File: config.mk
export PLATFORM = asap7
export DESIGN_NAME = sram_bus_arb
export DESIGN_NICKNAME = d
export VERILOG_FILES = /design/src/rtl/sram_bus_arb.sv
export SDC_FILE = /design/constraint.sdc
export NUM_CORES = 1
export LEC_CHECK = 0
export BUFFER_PORTS_ARGS = -buffer_cell BUFx4_ASAP7_75t_R
export CORE_ASPECT_RATIO = 1.5
export CORE_MARGIN = 1.2
export CORE_UTILIZATION = 54
export CORNER = WC
export CTS_CLUSTER_SIZE = 14
export DETAILED_ROUTE_END_ITERATION = 7
export PLACE_DENSITY = 0.93
export SETUP_SLACK_MARGIN = 15.0
export SLEW_MARGIN = 15
export SYNTH_ARGS = -nofsm -noshare
export SYNTH_HDL_FRONTEND = slang
export SYNTH_SLANG_ARGS = --single-unit
File: constraint.sdc
# times in ps, capacitances in fF
create_clock -name clk -period 849 [get_ports clk]
set_input_delay 84.9 -clock clk [delete_from_list [all_inputs] [get_ports clk]]
set_output_delay 84.9 -clock clk [all_outputs]
set_load 2 [all_outputs]
File: src/rtl/sram_bus_arb.sv
// sram_bus_arb
// Two-master arbiter in front of a nibble-wide SRAM reached through an
// 8-bit multiplexed bus. m0 is the CPU port and m1 is the loader port.
// Each access runs IDLE -> ADDR -> DATA (WAIT+1 cycles) -> ACK -> IDLE.
//
// Build option: define SRAM_ARB_RR_EN for round-robin arbitration. When
// both ports request at once, the port that did not win last time wins.
// Without it, arbitration is fixed priority and m0 always wins a tie.
//
// Handshake: a master raises mX_req with we/addr/wdata stable and holds
// it until it samples mX_ack. mX_ack is a one-cycle pulse and mX_rdata is
// valid during that pulse. Dropping req mid-access does not abort the
// access. A req still high in IDLE after the ACK cycle is a new request.
//
// Ports
//   clk            single clock, rising edge
//   rst            asynchronous reset, active low
//   m0_req/we      CPU request / write(1) read(0)
//   m0_addr[6:0]   CPU nibble address
//   m0_wdata[3:0]  CPU write data
//   m0_ack         CPU completion pulse
//   m0_rdata[3:0]  CPU read data (holds until the next m0 capture)
//   m1_*           loader port, same meaning as m0_*
//   bus_out[7:0]   ADDR phase: {1, addr}
//                  other phases: {0, 0, we_n, ds_n, wdata}
//   bus_in[3:0]    SRAM read data
//   dbg_state[1:0] current FSM state (0 IDLE, 1 ADDR, 2 DATA, 3 ACK)
module sram_bus_arb #(
  parameter int WAIT = 1
) (
  input  logic       clk,
  input  logic       rst,
  input  logic       m0_req,
  input  logic       m0_we,
  input  logic [6:0] m0_addr,
  input  logic [3:0] m0_wdata,
  output logic       m0_ack,
  output logic [3:0] m0_rdata,
  input  logic       m1_req,
  input  logic       m1_we,
  input  logic [6:0] m1_addr,
  input  logic [3:0] m1_wdata,
  output logic       m1_ack,
  output logic [3:0] m1_rdata,
  output logic [7:0] bus_out,
  input  logic [3:0] bus_in,
  output logic [1:0] dbg_state
);

  typedef enum logic [1:0] {
    S_IDLE = 2'd0,
    S_ADDR = 2'd1,
    S_DATA = 2'd2,
    S_ACK  = 2'd3
  } state_t;

  localparam logic [1:0] WAIT_CNT = 2'(WAIT);
  localparam logic [7:0] BUS_IDLE = 8'h30;

  state_t     r_state;
  logic       r_gnt;     // 0: m0 owns the current access, 1: m1
  logic       r_we;
  logic [6:0] r_addr;
  logic [3:0] r_wdata;
  logic [1:0] r_cnt;
  logic [7:0] r_bus;
  logic       r_ack0;
  logic       r_ack1;
  logic [3:0] r_rd0;
  logic [3:0] r_rd1;

  state_t     w_state_nxt;
  logic       w_gnt_nxt;
  logic       w_we_nxt;
  logic [6:0] w_addr_nxt;
  logic [3:0] w_wdata_nxt;
  logic [1:0] w_cnt_nxt;
  logic       w_rd_cap;
  logic [7:0] w_bus_nxt;
  logic       w_ack0_nxt;
  logic       w_ack1_nxt;
  logic       w_pick;    // port that wins if a grant happens this cycle

`ifdef SRAM_ARB_RR_EN
  logic r_last;          // port granted most recently

  // On a tie the port not granted last wins.
  assign w_pick = (m0_req & m1_req) ? ~r_last : ~m0_req;

  always_ff @(posedge clk or negedge rst) begin
    if (!rst) begin
      r_last <= 1'b1;
    end else if (r_state == S_IDLE && (m0_req | m1_req)) begin
      r_last <= w_pick;
    end
  end
`else
  // Fixed priority: m1 is picked only when m0 is not asking.
  assign w_pick = ~m0_req;
`endif

  // Next-state and next-output logic. Outputs are computed from the
  // next state so that bus_out, acks and rdata leave registers aligned
  // with the state they belong to.
  always_comb begin
    w_state_nxt = r_state;
    w_gnt_nxt   = r_gnt;
    w_we_nxt    = r_we;
    w_addr_nxt  = r_addr;
    w_wdata_nxt = r_wdata;
    w_cnt_nxt   = r_cnt;
    w_rd_cap    = 1'b0;
    w_bus_nxt   = BUS_IDLE;
    w_ack0_nxt  = 1'b0;
    w_ack1_nxt  = 1'b0;

    case (r_state)
      S_IDLE: begin
        if (m0_req | m1_req) begin
          w_state_nxt = S_ADDR;
          w_gnt_nxt   = w_pick;
          w_we_nxt    = w_pick ? m1_we    : m0_we;
          w_addr_nxt  = w_pick ? m1_addr  : m0_addr;
          w_wdata_nxt = w_pick ? m1_wdata : m0_wdata;
        end
      end
      S_ADDR: begin
        w_state_nxt = S_DATA;
        w_cnt_nxt   = WAIT_CNT;
      end
      S_DATA: begin
        if (r_cnt == 2'd0) begin
          w_state_nxt = S_ACK;
          w_rd_cap    = 1'b1;
        end else begin
          w_cnt_nxt = r_cnt - 2'd1;
        end
      end
      S_ACK: begin
        w_state_nxt = S_IDLE;
      end
      default: begin
        w_state_nxt = S_IDLE;
      end
    endcase

    case (w_state_nxt)
      S_ADDR: w_bus_nxt = {1'b1, w_addr_nxt};
      // Data strobe low for the whole DATA phase; write enable low only
      // for writes. Reads keep the data nibble at zero.
      S_DATA: w_bus_nxt = {2'b00, ~w_we_nxt, 1'b0,
                           (w_we_nxt ? w_wdata_nxt : 4'h0)};
      S_ACK: begin
        w_ack0_nxt = ~w_gnt_nxt;
        w_ack1_nxt = w_gnt_nxt;
      end
      default: w_bus_nxt = BUS_IDLE;
    endcase
  end

  always_ff @(posedge clk or negedge rst) begin
    if (!rst) begin
      r_state <= S_IDLE;
    end else begin
      r_state <= w_state_nxt;
    end
  end

  always_ff @(posedge clk or negedge rst) begin
    if (!rst) begin
      r_gnt   <= 1'b0;
      r_we    <= 1'b0;
      r_addr  <= 7'h00;
      r_wdata <= 4'h0;
      r_cnt   <= 2'd0;
      r_bus   <= BUS_IDLE;
      r_ack0  <= 1'b0;
      r_ack1  <= 1'b0;
      r_rd0   <= 4'h0;
      r_rd1   <= 4'h0;
    end else begin
      r_gnt   <= w_gnt_nxt;
      r_we    <= w_we_nxt;
      r_addr  <= w_addr_nxt;
      r_wdata <= w_wdata_nxt;
      r_cnt   <= w_cnt_nxt;
      r_bus   <= w_bus_nxt;
      r_ack0  <= w_ack0_nxt;
      r_ack1  <= w_ack1_nxt;
      // Only the owner's rdata moves; the other port keeps its value.
      if (w_rd_cap) begin
        if (r_gnt) begin
          r_rd1 <= bus_in;
        end else begin
          r_rd0 <= bus_in;
        end
      end
    end
  end

  assign bus_out   = r_bus;
  assign m0_ack    = r_ack0;
  assign m1_ack    = r_ack1;
  assign m0_rdata  = r_rd0;
  assign m1_rdata  = r_rd1;
  assign dbg_state = r_state;

endmodule
File: asap7_excerpts/config.mk
# Excerpt of asap7/config.mk
# A value set with ?= is a default, which the design's own settings replace.
export DONT_USE_CELLS          = *x1p*_ASAP7* *xp*_ASAP7*
export DONT_USE_CELLS          += SDF* ICG*
export MIN_ROUTING_LAYER       ?= M2
export MIN_CLK_ROUTING_LAYER   ?= M4
export MAX_ROUTING_LAYER       ?= M7
File: asap7_excerpts/tech.lef
# Excerpt of asap7/lef/asap7_tech_1x_201209.lef
LAYER M1
  TYPE ROUTING ;
  DIRECTION VERTICAL ;
  PITCH 0.036 ;
  WIDTH 0.018 ;
END M1
LAYER M2
  TYPE ROUTING ;
  DIRECTION HORIZONTAL ;
  WIDTH 0.018 ;
  PITCH 0.045 0.036 ;
END M2
LAYER M3
  TYPE ROUTING ;
  DIRECTION VERTICAL ;
  PITCH 0.036 ;
  WIDTH 0.018 ;
END M3
LAYER M4
  TYPE ROUTING ;
  DIRECTION HORIZONTAL ;
  PITCH 0.048 ;
  WIDTH 0.024 ;
END M4
LAYER M5
  TYPE ROUTING ;
  DIRECTION VERTICAL ;
  PITCH 0.048 ;
  WIDTH 0.024 ;
END M5
LAYER M6
  TYPE ROUTING ;
  DIRECTION HORIZONTAL ;
  PITCH 0.064 ;
  WIDTH 0.032 ;
END M6
LAYER M7
  TYPE ROUTING ;
  DIRECTION VERTICAL ;
  PITCH 0.064 ;
  WIDTH 0.032 ;
  TYPE ROUTING ;
  DIRECTION VERTICAL ;
END M7
# Excerpt of asap7/lef/asap7sc7p5t_28_R_1x_220121a.lef
SITE asap7sc7p5t
  CLASS CORE ;
  SIZE 0.054 BY 0.270 ;
END asap7sc7p5t
File: asap7_excerpts/setRC.tcl
# Excerpt of asap7/setRC.tcl
# kohm/um and fF/um, for estimates until the routed wires are extracted.
set_layer_rc -layer M2 -resistance 4.62311E-02 -capacitance 1.84542E-01
set_layer_rc -layer M3 -resistance 3.63251E-02 -capacitance 1.53955E-01
set_layer_rc -layer M4 -resistance 2.03083E-02 -capacitance 1.89434E-01
set_layer_rc -layer M5 -resistance 1.93005E-02 -capacitance 1.71593E-01
set_layer_rc -layer M6 -resistance 1.18619E-02 -capacitance 1.76146E-01
set_layer_rc -layer M7 -resistance 1.25311E-02 -capacitance 1.47030E-01
set_wire_rc -signal -resistance 3.23151E-02 -capacitance 1.73323E-01
set_wire_rc -clock -resistance 5.13971E-02 -capacitance 1.44549E-01
File: asap7_excerpts/cells.lib
/* Parts of the Liberty data used for synthesis and timing (excerpt, values as in the source). It
   holds, for a selection of cell families, the type with the most instances after synthesis. It
   also covers part of the worst setup path after layout. Some of that path's arcs have their delay
   table, in full. Where several tables fit an arc's edges, the slowest sets its delay; tables that
   set no delay on this path are left out. All files have the units and conditions of the first.
   Everything else is left out. */
/* asap7/lib/NLDM/asap7sc7p5t_AO_RVT_SS_nldm_211120.lib.gz */
library (asap7sc7p5t_AO_RVT_SS_nldm_211120) {
  delay_model : table_lookup;
  capacitive_load_unit (1,ff);
  leakage_power_unit : "1pW";
  time_unit : "1ps";
  voltage_unit : "1V";
  input_threshold_pct_fall : 50;
  input_threshold_pct_rise : 50;
  nom_temperature : 100;
  nom_voltage : 0.63;
  output_threshold_pct_fall : 50;
  output_threshold_pct_rise : 50;
  slew_lower_threshold_pct_fall : 10;
  slew_lower_threshold_pct_rise : 10;
  slew_upper_threshold_pct_fall : 90;
  slew_upper_threshold_pct_rise : 90;
  operating_conditions (PVT_0P63V_100C) {
    process : 1;
    temperature : 100;
    voltage : 0.63;
  }
  lu_table_template (delay_template_7x7_x1) {
    variable_1 : input_net_transition;
    variable_2 : total_output_net_capacitance;
  }
  cell (AO21x1_ASAP7_75t_R) {
    area : 0.08748;
    leakage_power () {
      value : 1595.57;
    }
    pin (Y) {
      direction : output;
      function : "(A1 * A2) + (B)";
    }
    pin (A1) {
      direction : input;
      capacitance : 0.514506;
    }
    pin (A2) {
      direction : input;
      capacitance : 0.528252;
    }
    pin (B) {
      direction : input;
      capacitance : 0.529141;
    }
  }
  cell (AO22x1_ASAP7_75t_R) {
    area : 0.13122;
    pin (Y) {
      direction : output;
      function : "(A1 * A2) + (B1 * B2)";
      timing () {
        related_pin : "A2";
        timing_sense : positive_unate;
        timing_type : combinational;
        when : "(A1 * !B1 * B2)";
        cell_rise (delay_template_7x7_x1) {
          index_1 ("5, 10, 20, 40, 80, 160, 320");
          index_2 ("0.72, 1.44, 2.88, 5.76, 11.52, 23.04, 46.08");
          values ( \
            "30.9064, 36.6223, 46.6929, 65.5736, 102.618, 176.345, 323.537", \
            "32.487, 38.2541, 48.3358, 67.1651, 104.349, 177.952, 325.234", \
            "35.8307, 41.5199, 51.5977, 70.4978, 107.551, 181.287, 328.484", \
            "42.3269, 48.0296, 58.098, 77.0104, 114.083, 187.835, 335.038", \
            "52.6778, 58.537, 68.7619, 87.7498, 124.839, 198.585, 345.817", \
            "67.1103, 73.2224, 83.6239, 102.693, 140.012, 213.9, 361.009", \
            "86.8421, 93.6259, 104.402, 123.631, 160.815, 234.999, 382.237" \
          );
        }
      }
    }
    pin (A1) {
      direction : input;
      capacitance : 0.347415;
    }
    pin (A2) {
      direction : input;
      capacitance : 0.380679;
    }
    pin (B1) {
      direction : input;
      capacitance : 0.36981;
    }
    pin (B2) {
      direction : input;
      capacitance : 0.395381;
    }
  }
}
/* asap7/lib/NLDM/asap7sc7p5t_INVBUF_RVT_SS_nldm_220122.lib.gz */
library (asap7sc7p5t_INVBUF_RVT_SS_nldm_211120) {
  cell (INVx1_ASAP7_75t_R) {
    area : 0.04374;
    leakage_power () {
      value : 707.158;
    }
    pin (Y) {
      direction : output;
      function : "!A";
    }
    pin (A) {
      direction : input;
      capacitance : 0.578766;
    }
  }
}
/* asap7/lib/NLDM/asap7sc7p5t_OA_RVT_SS_nldm_211120.lib.gz */
library (asap7sc7p5t_OA_RVT_SS_nldm_211120) {
  lu_table_template (delay_template_7x7_x1) {
    variable_1 : input_net_transition;
    variable_2 : total_output_net_capacitance;
  }
  cell (OA211x2_ASAP7_75t_R) {
    area : 0.11664;
    pin (Y) {
      direction : output;
      function : "(A1 * B * C) + (A2 * B * C)";
      timing () {
        related_pin : "B";
        timing_sense : positive_unate;
        timing_type : combinational;
        when : "(A1 * A2 * C)";
        cell_fall (delay_template_7x7_x1) {
          index_1 ("5, 10, 20, 40, 80, 160, 320");
          index_2 ("1.44, 2.88, 5.76, 11.52, 23.04, 46.08, 92.16");
          values ( \
            "52.6754, 58.8834, 68.6641, 84.8274, 114.046, 170.411, 282.341", \
            "54.3689, 60.5942, 70.3764, 86.6268, 115.854, 172.225, 284.156", \
            "57.5715, 63.7942, 73.5612, 89.8033, 119.07, 175.448, 287.356", \
            "64.5959, 70.8144, 80.6286, 96.8584, 126.142, 182.533, 294.458", \
            "79.7972, 85.8514, 95.6142, 111.83, 141.093, 197.478, 309.389", \
            "105.545, 112.206, 122.343, 138.857, 168.102, 224.511, 336.308", \
            "141.372, 148.87, 160.256, 177.742, 207.79, 264.297, 376.009" \
          );
        }
      }
    }
    pin (A1) {
      direction : input;
      capacitance : 0.452518;
    }
    pin (A2) {
      direction : input;
      capacitance : 0.481403;
    }
    pin (B) {
      direction : input;
      capacitance : 0.364942;
    }
    pin (C) {
      direction : input;
      capacitance : 0.375156;
    }
  }
}
/* asap7/lib/NLDM/asap7sc7p5t_SEQ_RVT_SS_nldm_220123.lib */
library (asap7sc7p5t_SEQ_RVT_SS_nldm_220123) {
  cell (DFFASRHQNx1_ASAP7_75t_R) {
    area : 0.37908;
    leakage_power () {
      value : 4004.39;
    }
    pin (QN) {
      direction : output;
      function : "IQN";
    }
    pin (CLK) {
      direction : input;
      capacitance : 0.433982;
    }
    pin (D) {
      direction : input;
      capacitance : 0.527811;
    }
    pin (RESETN) {
      direction : input;
      capacitance : 0.704025;
    }
    pin (SETN) {
      direction : input;
      capacitance : 1.02641;
    }
    ff (IQN,IQNN) {
      clear : "!SETN";
      clocked_on : "CLK";
      next_state : "!D";
      preset : "!RESETN";
    }
  }
}
/* asap7/lib/NLDM/asap7sc7p5t_SIMPLE_RVT_SS_nldm_211120.lib.gz */
library (asap7sc7p5t_SIMPLE_RVT_SS_nldm_211120) {
  cell (AND2x2_ASAP7_75t_R) {
    area : 0.08748;
    leakage_power () {
      value : 2258.46;
    }
    pin (Y) {
      direction : output;
      function : "(A * B)";
    }
    pin (A) {
      direction : input;
      capacitance : 0.447496;
    }
    pin (B) {
      direction : input;
      capacitance : 0.490388;
    }
  }
}
# == Cells and area after synthesis, for the excerpt's cell types ==
# synth_cell_usage
cell,n,area_um2
INVx1,31,1.356
DFFASRHQNx1,28,10.614
AND2x2,14,1.225
AO21x1,12,1.050
OA211x2,7,0.816
AO22x1,3,0.394
other types (19),44,4.680
total,139,20.135

# == Slew, load and delay along the final worst setup path ==
# Extracted parasitics: loads include the wires, and delays are computed at the effective capacitance, not at the whole load.
# layout_path_start
kind,reg-to-reg
launch_clk_at_ps,76.5
# layout_path_arcs
cell,arc,edge_in_out,wire_delay_in_ps,input_slew_ps,output_load_fF,cell_delay_ps,t_out_ps
DFFASRHQNx1,CLK -> QN,rise -> fall,0.0,70.3,9.51,165.6,242.1
INVx8,A -> Y,fall -> rise,1.8,129.0,2.34,23.4,267.3
OR3x1,A -> Y,rise -> rise,0.2,31.3,8.30,76.1,343.6
INVx5,A -> Y,rise -> fall,0.7,128.1,7.10,37.4,381.7
OA211x2,B -> Y,fall -> fall,0.4,43.4,1.19,64.8,446.9
AOI21x1,B -> Y,fall -> rise,0.1,22.7,1.22,23.5,470.5
AO22x1,A2 -> Y,rise -> rise,0.1,42.8,0.93,44.7,515.3
# layout_path_end
arrival_time_ps,515.4
required_ps,899.7
path_slack_ps,384.3

==> out/qor.tcl <==
set qor(result_of_the_run) {completed}
set qor(clock-sinks) 28
set qor(critical_path.reg2reg.endpoint) {bus_out[1]$_DFF_PN0_}
set qor(timing.critical_path.from_type) {flip-flop}
set qor(finish.instance_area_um2) 27.6
set qor(synthesis.yosys.warnings) 1
set qor(ctsRootBufferMaster) {BUFx2}
set qor(timing.final.crit_period_ps) 465
set qor(clock_tree.buffer_depth) 2
set qor(maxSlewViolCount) 0
set qor(r2r_cells) 6
set qor(synth_area_per_cell_um2) 0.145
set qor(post_cts_resize_count) 0
set qor(regToRegStartpoint) {dbg_state[1]$_DFF_PN0_}
set qor(start_util_pct) 56.2
set qor(final.setup_skew_ps) 8.09
set qor(routed-via-count) 1482
set qor(hold-worst-slack_ps) 10.4
set qor(clk_transition_reported_paths_ps) 70
set qor(globalRouteOverflowTotal) 0
set qor(finalHoldViolations) 0
set qor(antenna_cells_inserted) 0
set qor(design.die.area_um2) 72.9
set qor(max-slew-margin-rel_pct) 50.6
set qor(number_of_vias_per_cell) 5.51
set qor(critical_path_buf_inv_count) 2
set qor(placed_cells) 265
set qor(gpl.final_weighted_congestion) 0.508
set qor(dr.first_iter.drc_count) 14
set qor(rows) 27
set qor(maximum_fanout_along_the_worst_path) 13
set qor(max_stage_delay_ps) 166
set qor(portBuffers) 51
set qor(max_slew.worst_pin.slew_ps) 158
set qor(grt_setup_unrepaired) {false}
set qor(clock.fmax_mhz) 2150
set qor(cts_tree) {done}
set qor(synth_seq_area_share_pct) 52.7
set qor(total_global_routing_track_utilization_pct) 7.29
set qor(timing.critical_path.arrival_ps) 515
set qor(routed_wirelength_um) 408
set qor(final.period_utilization_pct) 54.7
set qor(cts.repair_timing.setup_buffer_count) 0
set qor(detail_route.wl_per_cell_um) 1.52
set qor(first_global_vias) 1533
set qor(die_width_um) 7.39
set qor(postSynthRegisterBits) 28
set qor(cp-startpoint) {dbg_state[1]$_DFF_PN0_}
set qor(numCtsBuffers) 3
set qor(postSynth.topFlopCell) {DFFASRHQNx1}
set qor(crit_path_end_kind) {flip-flop}
set qor(grt_pass1_wl_um) 680
set qor(area_growth_pct) 37.1
set qor(p_leak_nw) 272
set qor(setup-tns-final_ps) 0
set qor(timing.critical_path.slowest_stage_cell) {DFFASRHQNx1}
set qor(insertion_delay_ps) 77
set qor(drive_gt1_share_pct) 40.9
set qor(syn_area_um2) 20.1
set qor(finalSetupViolCount) 0
set qor(power.density_cell_area_mw_per_mm2) 5200
set qor(antenna_left) 0
set qor(fin_cells) 269
set qor(hold_buffers) 0
set qor(library_cells_used_by_synthesis) 25
set qor(worst_path_cell_trace) {INVx8 > OR3x1 > INVx5 > OA211x2 > AOI21x1 > AO22x1}
set qor(hpwlAfterDp_um) 343
set qor(die_h_um) 9.88
set qor(netlist_instances) 139
set qor(worstSetupPathType) {reg -> reg}
set qor(timing.hold.worst.class) {in -> async}
set qor(max-vdd-ir-drop_mv) 2.17
set qor(placed_cell_area_um2) 27.2
set qor(cts_htree_levels) 1
set qor(critPathTopFamily) {flip-flops}
set qor(synth_async_reset_ratio_pct) 100
set qor(critPathRequiredTime_ps) 900
set qor(max-cap-violations) 0
set qor(design.final.nets) 248
set qor(floorplan.io_pins) 52
set qor(drt-pass1-iter-count) 2
set qor(worst-r2r-setup-slack_ps) 384
set qor(post-route-drc-count) 0
set qor(grt_max_degree) 29
set qor(area_of_the_core_region_um2) 35.8
-- cell usage in the layout (no fill, tap or decap), types with 2 or more instances in the layout --
cell type	Yosys	routed
BUFx4	0	51
INVx1	31	31
DFFASRHQNx1	28	28
TIEHIx1	1	28
AND2x2	14	14
AO21x1	12	12
NAND2x1	9	9
OA211x2	7	7
AOI21x1	6	6
OA21x2	4	4
AO22x1	3	3
OR2x2	3	3
BUFx2	3	3
NOR2x1	2	2
OR3x1	2	2
OR4x1	2	2
AND3x1	2	2
-- sequential cells by signal, indices dropped and copies added, names as in the netlist --
| name | count |
|---|---|
| bus_out | 8 |
| m0_rdata | 4 |
| m1_rdata | 4 |
| r_wdata | 4 |
| dbg_state | 2 |
| r_cnt | 2 |
| m0_ack | 1 |
| m1_ack | 1 |
| r_gnt | 1 |
| r_we | 1 |
-- cell type report --
cell class | count | area [um^2]
clock buffers | 4 | 0.394
fillers | 187 | 8.22
inverters | 34 | 1.68
multi-input cells | 70 | 6.91
flip-flops and latches | 28 | 10.6
well taps | 54 | 1.57
tie cells | 28 | 1.22
repair buffers | 51 | 5.21
-- per-layer routing --
layer	up-vias	global-route usage, %	wire length, um
M3	107	15.8	224
M6	0	0	0
M1	555	-	-
M4	35	2.44	42
M5	0	3.05	26
M7	-	0	0
M2	785	13.9	116
-- worst max path at each step --
stage                                 endpoint  slack (ps)  cells past startpoint
final                     bus_out[1]$_DFF_PN0_         384                      6
after global routing      bus_out[1]$_DFF_PN0_         372                      6
after floorplan           bus_out[3]$_DFF_PN0_         455                      8
after global placement    bus_out[2]$_DFF_PN0_         414                      7
after CTS                 bus_out[1]$_DFF_PN0_         387                      6
after detailed placement  bus_out[1]$_DFF_PN0_         398                      6
-- per-stage QoR --
stage                     setup slack, ps  total power, W  util [%]
final                                 384        0.000144      77.0
after global routing                  372        0.000149      77.0
after CTS                             387        0.000144      77.0
after detailed placement              398        0.000130      75.9
after global placement                414        0.000128      75.9
after floorplan                       455        0.000112         -
-- report_power, final --
part / switching, W / internal [W] / total [W]
clock: 0.00000873 / 0.00000597 / 0.0000147
sequential: 0.00000837 / 0.0000487 / 0.0000571
combinational: 0.0000323 / 0.0000393 / 0.0000718
-- synthesized netlist by cell type (2+ instances only) --
library cell / n / area (um^2)
AOI21x1: 6 / 0.700
OA211x2: 7 / 0.816
NAND2x1: 9 / 0.787
AND3x1: 2 / 0.175
BUFx2: 3 / 0.219
OR4x1: 2 / 0.204
AO22x1: 3 / 0.394
AO21x1: 12 / 1.05
BUFx12f: 2 / 0.525
AND2x2: 14 / 1.22
OR3x1: 2 / 0.175
OA21x2: 4 / 0.408
DFFASRHQNx1: 28 / 10.6
OR2x2: 3 / 0.262
INVx1: 31 / 1.36
NOR2x1: 2 / 0.175
-- cells by family after synthesis --
kind of cell | count (synthesis) | synth area share [%]
XOR/XNOR | 1 | 0.797
other | 1 | 0.217
AO/OA/AOI/OAI | 35 | 18.6
flip-flops | 28 | 52.7
buffers and inverters | 40 | 12.7
AND/OR/NAND/NOR | 34 | 14.9
No activity file was read; power rests on OpenSTA's default activity.
